File: src/rtl/power_meter_ctrl_pkg.sv
// rtl/power_meter_ctrl_pkg.sv - shared game package: power meter states, ramp modes, bar geometry
//
// Purpose: types and constants shared by the power meter, its ramp unit and the bar renderer.
// Contents:
//   power_state_t               power meter FSM states
//   MODE_SATURATE/MODE_PINGPONG ramp behaviour selectors
//   POWER_MAX_DEFAULT           full-scale power (bar length in pixels)
//   POWER_BAR_*                 on-screen bar positions

package power_meter_ctrl_pkg;

  typedef enum logic [1:0] {
    IDLE     = 2'd0,
    CHARGE   = 2'd1,
    ARMED    = 2'd2,
    COOLDOWN = 2'd3
  } power_state_t;

  localparam int MODE_SATURATE = 0;
  localparam int MODE_PINGPONG = 1;

  // Bar geometry; the maximum power equals the bar length so power is directly in pixels.
  localparam int POWER_MAX_DEFAULT = 200;
  localparam int POWER_BAR_P0_X    = 16;
  localparam int POWER_BAR_P1_X    = 424;
  localparam int POWER_BAR_Y       = 8;

endpackage

File: src/rtl/power_meter_ctrl_ramp.sv
// rtl/power_meter_ctrl_ramp.sv - combinational one-step level/direction update unit
//
// Purpose: computes the next level and direction for one ramp step.
// Parameters: PW level width, POWER_MAX full scale, STEP increment, MODE saturate/pingpong.
// Ports:
//   i_power  in  PW  current level
//   i_dir    in  1   current direction (0 = up, 1 = down)
//   o_power  out PW  next level
//   o_dir    out 1   next direction

module power_meter_ctrl_ramp
  import power_meter_ctrl_pkg::*;
#(
  parameter int PW        = 8,
  parameter int POWER_MAX = POWER_MAX_DEFAULT,
  parameter int STEP      = 4,
  parameter int MODE      = MODE_SATURATE
) (
  input  logic [PW-1:0] i_power,
  input  logic          i_dir,
  output logic [PW-1:0] o_power,
  output logic          o_dir
);

  // One extra bit so the sum never wraps before it is compared with the maximum.
  localparam logic [PW:0]   L_STEP   = (PW+1)'(STEP);
  localparam logic [PW:0]   L_MAX    = (PW+1)'(POWER_MAX);
  localparam logic [PW-1:0] L_MAX_PW = PW'(POWER_MAX);

  logic [PW:0] w_p;
  logic [PW:0] w_sum;
  logic [PW:0] w_diff;

  assign w_p    = {1'b0, i_power};
  assign w_sum  = w_p + L_STEP;
  assign w_diff = w_p - L_STEP;

  always_comb begin
    o_power = i_power;
    o_dir   = i_dir;
    if (MODE == MODE_SATURATE) begin
      o_power = (w_sum >= L_MAX) ? L_MAX_PW : w_sum[PW-1:0];
      o_dir   = 1'b0;
    end else if (!i_dir) begin
      if (w_sum >= L_MAX) begin
        o_power = L_MAX_PW;
        o_dir   = 1'b1;
      end else begin
        o_power = w_sum[PW-1:0];
      end
    end else begin
      // Checked before subtracting, so the down ramp cannot go below zero.
      if (w_p <= L_STEP) begin
        o_power = '0;
        o_dir   = 1'b0;
      end else begin
        o_power = w_diff[PW-1:0];
      end
    end
  end

endmodule

File: src/rtl/power_meter_ctrl.sv
// rtl/power_meter_ctrl.sv - per-player throw-power meter with shot handshake
//
// Purpose: ramps the active player's power per frame while fire is held, latches it on
// release and offers the shot over valid/ready, then blocks the button for a cooldown.
// Ports:
//   clk, rst                   clock, asynchronous active-high reset
//   frame_tick                 one-cycle pulse per frame
//   enable                     turn in progress
//   active_player  [PLW]       player whose turn it is
//   fire_btn                   synchronised fire button
//   power_o        [NP*PW]     per-player levels, player k at [k*PW +: PW]
//   charging                   meter is charging
//   shot_valid/shot_ready      shot handshake
//   shot_power     [PW]        latched power of the offered shot
//   shot_player    [PLW]       player that fired

module power_meter_ctrl
  import power_meter_ctrl_pkg::*;
#(
  parameter  int NUM_PLAYERS     = 2,
  parameter  int POWER_MAX       = POWER_MAX_DEFAULT,
  parameter  int STEP            = 4,
  parameter  int MODE            = MODE_SATURATE,
  parameter  int COOLDOWN_FRAMES = 30,
  localparam int PLW             = $clog2(NUM_PLAYERS),
  localparam int PW              = $clog2(POWER_MAX + 1)
) (
  input  logic                      clk,
  input  logic                      rst,
  input  logic                      frame_tick,
  input  logic                      enable,
  input  logic [PLW-1:0]            active_player,
  input  logic                      fire_btn,
  output logic [NUM_PLAYERS*PW-1:0] power_o,
  output logic                      charging,
  output logic                      shot_valid,
  output logic [PW-1:0]             shot_power,
  output logic [PLW-1:0]            shot_player,
  input  logic                      shot_ready
);

  localparam int CW = (COOLDOWN_FRAMES > 0) ? $clog2(COOLDOWN_FRAMES + 1) : 1;

  power_state_t                      r_state;
  power_state_t                      w_state_nxt;
  logic [NUM_PLAYERS-1:0][PW-1:0]    r_power;
  logic [PLW-1:0]                    r_cur;
  logic                              r_dir;
  logic [CW-1:0]                     r_cool;
  logic                              r_charging;
  logic                              r_shot_valid;
  logic [PW-1:0]                     r_shot_power;
  logic [PLW-1:0]                    r_shot_player;
  logic [PW-1:0]                     w_pow_nxt;
  logic                              w_dir_nxt;

  power_meter_ctrl_ramp #(
    .PW        (PW),
    .POWER_MAX (POWER_MAX),
    .STEP      (STEP),
    .MODE      (MODE)
  ) u_ramp (
    .i_power (r_power[r_cur]),
    .i_dir   (r_dir),
    .o_power (w_pow_nxt),
    .o_dir   (w_dir_nxt)
  );

  always_comb begin
    w_state_nxt = r_state;
    case (r_state)
      IDLE:     if (enable && fire_btn) w_state_nxt = CHARGE;
      // Losing the turn beats a release: an aborted charge never produces a shot.
      CHARGE:   if (!enable) w_state_nxt = IDLE;
                else if (!fire_btn) w_state_nxt = ARMED;
      ARMED:    if (shot_ready) w_state_nxt = COOLDOWN;
      COOLDOWN: if (r_cool == '0) w_state_nxt = IDLE;
      default:  w_state_nxt = IDLE;
    endcase
  end

  always_ff @(posedge clk or posedge rst) begin
    if (rst) begin
      r_state <= IDLE;
    end else begin
      r_state <= w_state_nxt;
    end
  end

  always_ff @(posedge clk or posedge rst) begin
    if (rst) begin
      r_power       <= '0;
      r_cur         <= '0;
      r_dir         <= 1'b0;
      r_cool        <= '0;
      r_charging    <= 1'b0;
      r_shot_valid  <= 1'b0;
      r_shot_power  <= '0;
      r_shot_player <= '0;
    end else begin
      r_charging <= (w_state_nxt == CHARGE);
      case (r_state)
        IDLE: begin
          if (enable && fire_btn) begin
            r_cur                  <= active_player;
            r_power[active_player] <= '0;
            r_dir                  <= 1'b0;
          end
        end
        CHARGE: begin
          // Release takes priority over a coincident frame_tick, so the shot
          // carries the level the player saw when letting go.
          if (!enable) begin
            r_power[r_cur] <= '0;
          end else if (!fire_btn) begin
            r_shot_valid  <= 1'b1;
            r_shot_power  <= r_power[r_cur];
            r_shot_player <= r_cur;
          end else if (frame_tick) begin
            r_power[r_cur] <= w_pow_nxt;
            r_dir          <= w_dir_nxt;
          end
        end
        ARMED: begin
          if (shot_ready) begin
            r_shot_valid <= 1'b0;
            r_cool       <= CW'(COOLDOWN_FRAMES);
          end
        end
        COOLDOWN: begin
          if (frame_tick && (r_cool != '0)) r_cool <= r_cool - 1'b1;
        end
        default: ;
      endcase
    end
  end

  assign power_o     = r_power;
  assign charging    = r_charging;
  assign shot_valid  = r_shot_valid;
  assign shot_power  = r_shot_power;
  assign shot_player = r_shot_player;

endmodule

File: config.mk
export PLATFORM = asap7
export DESIGN_NAME = power_meter_ctrl
export DESIGN_NICKNAME = d
export VERILOG_FILES = /design/src/rtl/power_meter_ctrl_pkg.sv /design/src/rtl/power_meter_ctrl_ramp.sv /design/src/rtl/power_meter_ctrl.sv
export SDC_FILE = /design/constraint.sdc
export NUM_CORES = 1
export LEC_CHECK = 0
export ABC_AREA = 1
export BUFFER_PORTS_ARGS = -buffer_cell BUFx2_ASAP7_75t_R
export CAP_MARGIN = 20
export CORE_MARGIN = 1
export CORE_UTILIZATION = 50
export CORNER = WC
export CTS_CLUSTER_DIAMETER = 30
export CTS_CLUSTER_SIZE = 12
export DETAILED_ROUTE_END_ITERATION = 8
export GPL_ROUTABILITY_DRIVEN = 1
export HOLD_SLACK_MARGIN = 5.0
export PLACE_DENSITY = 0.69
export SLEW_MARGIN = 20
export SYNTH_ARGS = -nofsm -noshare
export SYNTH_HDL_FRONTEND = slang
export SYNTH_SLANG_ARGS = --single-unit
File: constraint.sdc
# times in ps, capacitances in fF
create_clock -name clk -period 1095 [get_ports clk]
set_input_delay 54.75 -clock clk [delete_from_list [all_inputs] [get_ports clk]]
set_output_delay 54.75 -clock clk [all_outputs]
set_load 5 [all_outputs]
# Word level (Yosys, flattened, before mapping)
# Cells that the tools add are included.
[op_classes]
bitwise = 5
addsub = 2
order_cmp = 5
mux = 26
eq_ne = 11
n_reduce_logical = 15
[op_table]
columns = ["operator", "n"]
rows = [
  ["$mux W16", 4],
  ["$mux W8", 5],
  ["$and A16 B16 Y16", 2],
  ["$not A16 Y16", 2],
  ["$pmux W16 S2", 1],
  ["$bwmux W16", 1],
  ["$demux W8 S1", 2],
  ["$mux W2", 5],
  ["$mux W5", 2],
  ["$ne A2 B2 Y1 const B", 5],
  ["$pmux W5 S2", 1],
  ["$add A8 B3 Y9 const B", 1],
  ["$ge A9 B8 Y1 const B", 1],
  ["$pmux W2 S4", 1],
  ["$reduce_and A4 Y1", 2],
  ["$ne A3 B3 Y1 const B", 2],
  ["$reduce_and A3 Y1", 2],
  ["$reduce_bool A2 Y1", 3],
  ["$logic_not A5 Y1", 1],
  ["$reduce_bool A5 Y1", 1],
  ["$sub A5 B1 Y5 const B", 1],
  ["$eq A2 B1 Y1 const B", 2],
  ["$eq A2 B2 Y1 const B", 2],
  ["$logic_and A1 B1 Y1", 4],
  ["other kinds (7)", 11],
]
[totals]
ff_bits = 35
word_cells = 73
input_bits = 7

# Logic depth before layout (Yosys ltp)
# Gate-level depths: netlist of run 1.
[logic_depth]
word_depth = 10
ltp_mapped = 10
ltp_nobuf = 10

# Hierarchy
# Synthesis of run 1 repeated with hierarchy kept, for this count alone.
[unflattened]
cells_unflattened = 290
area_unflattened_um2 = 36.771
[modules_own_cells]
columns = ["mod", "cells_each", "seq_area_each_um2", "n_inst", "area_each_um2"]
rows = [
  ["power_meter_ctrl", 252, 13.647, 1, 32.907],
  ["power_meter_ctrl_ramp", 38, 0.000, 1, 3.864],
]

# Worst setup path before layout of run 1
# OpenSTA, ideal clock, no wires.
[synth_timing]
kind = "reg-to-reg"
start = "register r_cur"
end = "register r_power, in the netlist power_o[12]"
slack_ps = 643.4
required_ps = 1055.3
period_less_slack_ps = 451.6
path_stages_with_launch = 8
setup_ps = 39.7
arrival_time_ps = 411.9
cell_sequence = "DFFASRHQNx1 > BUFx6f > OAI21x1 > NOR3x2 > OAI21x1 > OAI21x1 > AO21x1 > OAI22x1"
[synth_via]
elab_chain_cells = 10
[synth_rtl]
columns = ["element", "line_no", "rtl"]
rows = [
  ["start, declared", "power_meter_ctrl.sv:47", "logic [PLW-1:0] r_cur;"],
  ["start signal, assigned", "power_meter_ctrl.sv:105", "r_cur <= active_player;"],
  ["$mux W8 (implied by the code) (2 in series)", "power_meter_ctrl.sv:63", ".i_power (r_power[r_cur]),"],
  ["$add A8 B3 Y9", "power_meter_ctrl_ramp.sv:35", "assign w_sum = w_p + L_STEP;"],
  ["$ge A9 B8 Y1", "power_meter_ctrl_ramp.sv:42", "o_power = (w_sum >= L_MAX) ? L_MAX_PW : w_sum[PW-1:0];"],
  ["$mux W8", "power_meter_ctrl_ramp.sv:42", ""],
  ["$bwmux W16", "power_meter_ctrl.sv:120", "r_power[r_cur] <= w_pow_nxt;"],
  ["$mux W16", "power_meter_ctrl.sv:119", "end else if (frame_tick) begin"],
  ["$mux W16", "power_meter_ctrl.sv:115", "end else if (!fire_btn) begin"],
  ["$mux W16 (*)", "power_meter_ctrl.sv:113", "if (!enable) begin"],
  ["$pmux W16 S2 (*)", "power_meter_ctrl.sv:102", "case (r_state)"],
  ["end signal, assigned by index", "power_meter_ctrl.sv:120", ""],
  ["end, declared", "power_meter_ctrl.sv:46", "logic [NUM_PLAYERS-1:0][PW-1:0] r_power;"],
]
# Mark *: on every way between the ends. The rest lies on a longest branch, timed or not. The select of a mux whose other input is x is not followed.
# A chain may end at the register's enable or synchronous reset.

# Worst setup path after layout of run 1
[layout_timing]
start = "register r_state[0]"
end = "register r_power, in the netlist power_o[15]"
[layout_via]
elab_chain_cells = 3
[layout_rtl]
columns = ["element", "line_no", "rtl"]
rows = [
  ["start, declared", "power_meter_ctrl.sv:44", "power_state_t r_state;"],
  ["start signal, assigned", "power_meter_ctrl.sv:86", "r_state <= w_state_nxt;"],
  ["$eq A2 B1 Y1 or $logic_not A2 Y1 (tied branches)", "power_meter_ctrl.sv:102", ""],
  ["$ne A3 B3 Y1 (no line), or another cell as far along", "n/a", ""],
  ["$reduce_and A4 Y1 (no line)", "n/a", ""],
]
# Several ways; a longest one is shown, not always the timed one.

==> flow_summary.toml, run 1 <==
[status]
status = "completed"

[floorplanning]
rows = 29
io_pins = 34
die_y_um = 9.934
core_um2 = 61.73
die_x_um = 9.934
dieArea_um2 = 98.68
start_util = 0.5099

[global_route]
grt_first_pass_wirelength_um = 956
grt_pass1_vias = 2120
track_usage = 0.07417
overflow = 0
grt_max_degree = 36

[cts]
cts_tree = "done"
h-tree-depth = 2
cts-root-buf = "BUFx2"
clk_path_buf_depth = 2
cts_made_buffers = 5
cts.sink_count = 35
post_cts_resized = 0
insertion_delay_ps = 78
postCtsSetupRepairBufs = 0
cts-hold-fix-buffers = 2
cts.clk_slew.worst_paths_ps = 56

[timing]
drv_slew = 0
max_clock_freq_ghz = 1.775
fin_skew_ps = 8.734
tns_ps = 0
slew_headroom = 0.4727
fin_crit_sh = 0.5145
tightest_slew_ps = 168.7
rsz0062_at_grt = "no"
hold_viol = 0
setup_viol = 0
min_period_ps = 563.3

[power_and_ir_drop]
power_density_mw_per_mm2 = 4290
p_clk_frac = 0.110
internal_power_mw = 0.08468
seq_power_share = 0.312
power.leakage_nw = 368.1
power.net_switching_mw = 0.07833
swShare = 0.4795
comb_power_share = 0.578
ir_drop_mv = 0.8160

[logic_synthesis]
synth_cell_types = 27
syn_area_per_cell_um2 = 0.1306
yosysTopAreaCellShare = 0.4215
synthCells = 241
synth_top_area_cell = "DFFASRHQNx1"
ys.flop_type = "DFFASRHQNx1"
ys_ff_latch = 35
synth-seq-area-share = 0.4215
yosysWarnings = 1
netlist_area_um2 = 31.48
ys_top_cells_by_area = "DFFASRHQNx1, AO21x1, NAND2x1"
synthArstFlopShare = 1.000

[cells_and_area]
nNetsFinal = 324
area_growth_pct = 20.98
diodes = 0
mostFrequentLayoutCells = "BUFx2, INVx1, DFFASRHQNx1, TIEHIx1, AO21x1"
drive_above_1_share = 0.2610
num-fill-cells = 351
final_common_cell = "BUFx2"
fin_area_um2 = 38.08

[critical_path]
rr_startpoint = "r_state[0]"
worstPathCellList = "INVx2 > NAND2x2 > OR3x1 > BUFx2 > AND2x4 > NAND2x1 > OR3x1 > INVx2 > OAI22x1"
cp.required_ps = 1141
crit_path_max_incr_delay_ps = 141
reg2reg_to = "power_o[15]"
cp-start-kind = "flip-flop"
endpoint_kind = "flip-flop"
path_delay_family = "simple AND/OR/NAND/NOR gates"
reg2reg_slack_ps = 532
cp.depth = 9
crit_path_max_fanout = 22
slowest_stage = "DFFASRHQNx1"
critical_path_arrival_ps = 609
path_buf_inv = 3
path_class = "flip-flop to flip-flop"
rr_worst_depth = 9

[route]
ant_nets = 0
drcViolationCount = 0
drt_iter0_drc = 42
post_drt_wl_per_cell_um = 1.481
wl_um = 557
viasPerCell = 5.870
firstDrtPassIters = 3
dr_total_vias = 2207

[flow_run]
maxCapViolCount = 0

[hold_path]
min_to = "charging"
hp-start = "enable"
holdCritPathClass = "input pin to flip-flop"
whs_path_depth = 2

[placed_design]
dp_hpwl_um = 438.8
gp_congestion = 0.5185
portBuffers = 33
postPlaceCellArea_um2 = 36.57
[stage by stage]
stage                     instances  hold slack, ps  setup slack, ps    util  power, mW
final                           376           14.40            531.7  0.6169     0.1634
after global routing            376           9.018            516.9  0.6169     0.1707
after CTS                       371           7.106            532.4  0.6068     0.1640
after detailed placement        361           80.70            542.4  0.5923     0.1461
after global placement          361           79.92            549.3  0.5923     0.1461
after floorplan                 275           44.92            643.4       -     0.1306
[area by class of cell]
type / count / area [µm²] / share of cell area
repair buffers: 42 / 3.324 / 0.08729
inverters: 50 / 2.304 / 0.06049
multi-input cells: 148 / 15.22 / 0.3997
tie cells: 35 / 1.531 / 0.04020
flip-flops and latches: 35 / 13.27 / 0.3484
well taps: 58 / 1.691 / 0.04441
clock buffers: 6 / 0.5686 / 0.01493
clock inverters: 2 / 0.1750 / 0.004594
[cell usage after synthesis (2+ instances only)]
cell type,n
AOI21x1,10
INVx2,7
OAI22x1,7
AO22x2,4
OA21x2,5
NAND2x2,4
BUFx3,2
DFFASRHQNx1,35
NAND2x1,25
OR3x1,6
INVx1,43
NOR2x1,19
AND3x1,8
AND2x2,9
AO21x1,28
AO32x1,2
BUFx2,3
OAI21x1,15
[power by group through the flow]
stage	clock network [mW]	registers [mW]	logic (mW)
5_1_grt	0.0191	0.0518	0.0998
4_1_cts	0.0182	0.0511	0.0947
6_report	0.0179	0.0510	0.0945
2_1_floorplan	0	0.0513	0.0792
3_5_place_dp	0	0.0519	0.0942
3_3_place_gp	0	0.0519	0.0941
[sequential cells by signal, summed over array words and instances, names as in the netlist]
register     cells
charging         1
power_o         16
r_cur            1
shot_player      1
r_cool           5
shot_power       8
r_state          2
shot_valid       1
[cell families (layout without fill, tap and decap cells)]
family	count (synthesis)	after routing	synth area share
compound gates	72	72	0.2497
xor+xnor	1	1	0.005095
buf+inv	57	100	0.09356
flops	35	35	0.4215
other cells	1	35	0.001390
simple gates	75	75	0.2288
[worst max path at each step]
stage	to	start	slack (ps)
2_1_floorplan	power_o[12]	r_cur	643
3_3_place_gp	power_o[15]	r_state[0]	549
3_5_place_dp	power_o[15]	r_state[0]	542
4_1_cts	power_o[15]	r_state[0]	532
5_1_grt	power_o[15]	r_state[0]	517
6_report	power_o[15]	r_state[0]	532
[metal layers]
metal / vias up / track usage / wire length [µm]
M2: 1205 / 0.1824 / 238
M3: 97 / 0.1346 / 243
M4: 20 / 0.02730 / 55
M6: 0 / 0 / 0
M7: - / 0 / 0
M5: 0 / 0.02071 / 18
M1: 885 / - / -
Note: power is estimated with default switching activity, not from simulation.
==> inputs of run 2 (changes only) <==
Settings changed: PLACE_DENSITY 0.69 to 0.72.
Clock period 1095 ps to 510 ps, I/O delays scaled along.
==> run 2 against run 1 <==
  * Sequential power grew 110%
  * Total power grew 120%
  * Combinational power rose by 120%
  * Critical path depth down 1
==> flow_summary.toml, run 2 (synthesis results as in run 1) <==
[floorplanning]
core_um2 = 61.73
start_util = 0.5099
die_y_um = 9.934
die_x_um = 9.934
rows = 29
io_pins = 34
dieArea_um2 = 98.68

[route]
viasPerCell = 6.048
ant_nets = 0
dr_total_vias = 2286
drt_iter0_drc = 36
post_drt_wl_per_cell_um = 1.492
wl_um = 564
firstDrtPassIters = 3
drcViolationCount = 0

[critical_path]
crit_path_max_incr_delay_ps = 94
crit_path_max_fanout = 23
endpoint_kind = "flip-flop"
cp.required_ps = 554
worstPathCellList = "BUFx5 > NAND2x1 > OA21x2 > INVx1 > OAI21x1 > OAI21x1 > AO21x1 > OAI22x1"
slowest_stage = "DFFASRHQNx1"
reg2reg_slack_ps = 30
crit_top_cell = "OAI21x1"
path_class = "flip-flop to flip-flop"
critical_path_arrival_ps = 524
cp-start-kind = "flip-flop"

[cts]
h-tree-depth = 2
cts_tree = "done"
cts-root-buf = "BUFx2"
cts_made_buffers = 5
clk_path_buf_depth = 2
cts.clk_slew.worst_paths_ps = 48
insertion_delay_ps = 76
cts.sink_count = 35

[cells_and_area]
nNetsFinal = 327
drive_above_1_share = 0.2656
mostFrequentLayoutCells = "BUFx2, INVx1, DFFASRHQNx1, TIEHIx1, AO21x1"
final_common_cell = "BUFx2"
area_growth_pct = 20.98
largest_reg_flops = 16
diodes = 0
num-fill-cells = 377

[global_route]
overflow = 0
track_usage = 0.07509
grt_max_degree = 36
grt_pass1_vias = 2083
grt_first_pass_wirelength_um = 958

[timing]
slew_headroom = 0.2539
rsz0062_at_grt = "no"
fin_skew_ps = 7.169
hold_viol = 0
tightest_slew_ps = 238.8
fin_crit_sh = 0.9413
tns_ps = 0
min_period_ps = 480.1
max_clock_freq_ghz = 2.083
setup_viol = 0
drv_slew = 0

[flow_run]
maxCapViolCount = 0

[placed_design]
dp_hpwl_um = 440.6
portBuffers = 33
gp_congestion = 0.5270

[power_and_ir_drop]
power_mw = 0.3527
ir_drop_mv = 1.732
power_density_mw_per_mm2 = 9262
power.leakage_nw = 367.1

[hold_path]
holdCritPathClass = "input pin to flip-flop"

[status]
status = "completed"
## run 2: cell count changes in the layout (fill, tap and decap cells not counted)
cell / delta
BUFx5: +1
BUFx2: +4
BUFx10: -2
BUFx8: +1
INVx4: -2
## run 2: worst paths after layout
| kind | depth (start not counted) | end | start |
|---|---|---|---|
| max | 8 | power_o[12] | r_cur |
| min | 4 | power_o[2] | active_player |
| max reg2reg | 8 | power_o[12] | r_cur |
| min reg2reg | 1 | r_cool[1] | r_cool[1] |
| max in group asynchronous | 3 | power_o[6] | rst |
| min in group asynchronous | 3 | shot_power[2] | rst |
## run 2: worst max-delay path: cells and delay by family, from the launching register on
| kind | cells | cell delay [ps] |
|---|---|---|
| compound gates | 5 | 220 |
| buf+inv | 2 | 100 |
| flops | 1 | 94 |
| simple gates | 1 | 30 |
## run 2: cell type report
class,instances,area [µm²],area share
Sequential cell,35,13.27,0.3484
Inverter,50,2.304,0.06049
Timing Repair Buffer,45,3.324,0.08729
Tap cell,58,1.691,0.04441
Clock buffer,7,0.7436,0.01953
Multi-Input combinational cell,148,15.22,0.3997
Tie cell,35,1.531,0.04020
## run 2: layer usage
metal / vias up / global-route usage / routed length (µm)
M1: 890 / - / -
M2: 1270 / 0.1870 / 246
M3: 104 / 0.1327 / 250
M4: 22 / 0.02523 / 46
M5: 0 / 0.02545 / 20
M6: 0 / 0 / 0
M7: - / 0 / 0
## run 2: power breakdown
| group | switching [mW] | leakage [nW] | internal, mW |
|---|---|---|---|
| combinational | 0.129 | 274 | 0.0757 |
| clock | 0.0199 | 12.3 | 0.0194 |
| sequential | 0.0165 | 80.9 | 0.0917 |
| total | 0.165 | 367 | 0.187 |
## run 2: stage by stage
step | util | worst slack (ps) | hold WS, ps | std cells | area [µm²]
finish | 0.6169 | 29.92 | 9.217 | 378 | 38.08
floorplan | - | 58.40 | 15.67 | 275 | 32.97
global placement | 0.5954 | 40.59 | 49.38 | 363 | 36.76
CTS | 0.6157 | 26.93 | 6.865 | 377 | 38.01
detailed placement | 0.5954 | 34.10 | 49.02 | 363 | 36.76
global route | 0.6169 | 6.488 | 5.572 | 378 | 38.08
## run 2: repair_timing
action                                  CTS  global route
endpoints found under the setup margin    0             0
resized for setup                         0             0
endpoints found under the hold margin    39             1
hold buffers                              7             1
setup buffers                             0             0
==> inputs of run 3 (changes only) <==
==> constraint.sdc (replaced) <==
# times in ps, capacitances in fF
create_clock -name clk -period 510 [get_ports clk]
set_input_delay 51 -clock clk [delete_from_list [all_inputs] [get_ports clk]]
set_output_delay 51 -clock clk [all_outputs]
set_load 5 [all_outputs]
==> run 3 against run 2 <==
  * Worst setup slack lost 2.5 ps
  * Flip-flop and latch count is the same
  * Critical path depth did not move
  * Core utilization is 0.59 points lower
  * Via count shrank 1.3%
  * Non-clock buffer count is 5 lower
  * Sequential share of layout area rose by 0.34 points
  * Clock power grew 1%
  * Clock-buffer cell count did not move
  * First-iteration DRC count up 5.6%
  * Global-route usage barely moved
  * Critical path type unchanged
  * Critical endpoint unchanged
==> flow_summary.toml, run 3 (synthesis results as in run 1) <==
[cells_and_area]
fin_area_um2 = 37.72
area_growth_pct = 19.82
final_common_cell = "BUFx2"
largest_reg_flops = 16
diodes = 0
num-fill-cells = 382
drive_above_1_share = 0.2540
mostFrequentLayoutCells = "BUFx2, INVx1, DFFASRHQNx1, TIEHIx1, AO21x1"
nNetsFinal = 322
utilization = 0.6110

[timing]
fin_skew_ps = 6.999
min_period_ps = 482.6
slew_headroom = 0.2483
fin_crit_sh = 0.9462
rsz0062_at_grt = "no"
tns_ps = 0
drv_slew = 0
max_clock_freq_ghz = 2.072
tightest_slew_ps = 240.5
hold_viol = 0
setup_viol = 0

[critical_path]
crit_path_max_incr_delay_ps = 95
cp.required_ps = 555
crit_path_max_fanout = 23
rr_startpoint = "r_cur"
slowest_stage = "DFFASRHQNx1"
endpoint_kind = "flip-flop"
rr_worst_depth = 8
cp-start-kind = "flip-flop"
reg2reg_slack_ps = 27
crit_top_cell = "OAI21x1"
reg2reg_to = "power_o[12]"
critical_path_arrival_ps = 527
worstPathCellList = "BUFx5 > NAND2x1 > OA21x2 > INVx1 > OAI21x1 > OAI21x1 > AO21x1 > OAI22x1"
path_class = "flip-flop to flip-flop"

[cts]
cts_tree = "done"
cts.clk_slew.worst_paths_ps = 49
insertion_delay_ps = 76
h-tree-depth = 2
cts_made_buffers = 5
cts-root-buf = "BUFx2"
clk_path_buf_depth = 2
cts.sink_count = 35

[global_route]
track_usage = 0.07480
overflow = 0
grt_max_degree = 36
grt_pass1_vias = 2054
grt_first_pass_wirelength_um = 951

[power_and_ir_drop]
ir_drop_mv = 1.731
power.leakage_nw = 362.4
power_density_mw_per_mm2 = 9322

[floorplanning]
die_y_um = 9.934
core_um2 = 61.73
start_util = 0.5099
io_pins = 34
die_x_um = 9.934
rows = 29
dieArea_um2 = 98.68

[route]
post_drt_wl_per_cell_um = 1.504
wl_um = 561
viasPerCell = 6.048
dr_total_vias = 2256
firstDrtPassIters = 3
ant_nets = 0
drt_iter0_drc = 38
drcViolationCount = 0

[hold_path]
min_to = "charging"
holdCritPathClass = "input pin to flip-flop"
whs_path_depth = 2
hp-start = "enable"

[flow_run]
maxCapViolCount = 0

[placed_design]
dp_hpwl_um = 440.6
postPlaceCellArea_um2 = 36.76
gp_congestion = 0.5270
portBuffers = 33

[status]
status = "completed"
run 3: stage by stage:
stage	worst slack (ps)	total power, mW	hold slack (ps)	cells
6_report	27.42	0.3516	13.84	373
4_1_cts	26.93	0.3538	10.15	373
3_3_place_gp	40.59	0.3129	74.88	363
3_5_place_dp	34.10	0.3143	74.52	363
2_1_floorplan	58.40	0.2800	41.17	275
5_1_grt	5.675	0.3671	7.237	373
run 3: metal layers:
layer  track usage  wire (µm)  share of wire  vias up
M1               -          -              -      880
M2          0.1855        247           0.44     1259
M3          0.1324        248           0.44       95
M4         0.02564         44          0.078       22
M5         0.02545         20          0.036        0
M6               0          0              0        0
M7               0          0              0        -
run 3: repair_timing:
action | in CTS | in global routing
hold endpoints to repair | 2 | 0
setup buffers | 0 | 0
gates resized for setup | 0 | 0
hold buffers | 3 | 0
run 3: area by class of cell:
type | count | area, µm² | share of cell area
timing repair buffer | 40 | 2.960 | 0.07847
tap | 58 | 1.691 | 0.04484
tie | 35 | 1.531 | 0.04059
inverter | 50 | 2.304 | 0.06107
clock buffer | 7 | 0.7436 | 0.01971
multi-input combinational | 148 | 15.22 | 0.4036
sequential | 35 | 13.27 | 0.3518
run 3: how the worst max path moves through the flow:
stage	to	slack, ps	from
2_1_floorplan	power_o[12]	58	r_cur
3_3_place_gp	power_o[1]	41	r_cur
3_5_place_dp	power_o[12]	34	r_cur
4_1_cts	power_o[12]	27	r_cur
5_1_grt	power_o[11]	6	r_cur
6_report	power_o[12]	27	r_cur
run 3: worst max-delay path: cells and delay by family, from the launching register on:
kind,cells,cell delay (ps)
AO/OA/AOI/OAI,5,220
flip-flops,1,95
AND/OR/NAND/NOR,1,31
buffers and inverters,2,100
run 3: where the power goes:
| group | internal [mW] | leakage [nW] | switching (mW) |
|---|---|---|---|
| clock | 0.0194 | 12.3 | 0.0203 |
| sequential | 0.0917 | 80.9 | 0.0164 |
| combinational | 0.0747 | 269 | 0.129 |
| total | 0.186 | 362 | 0.165 |
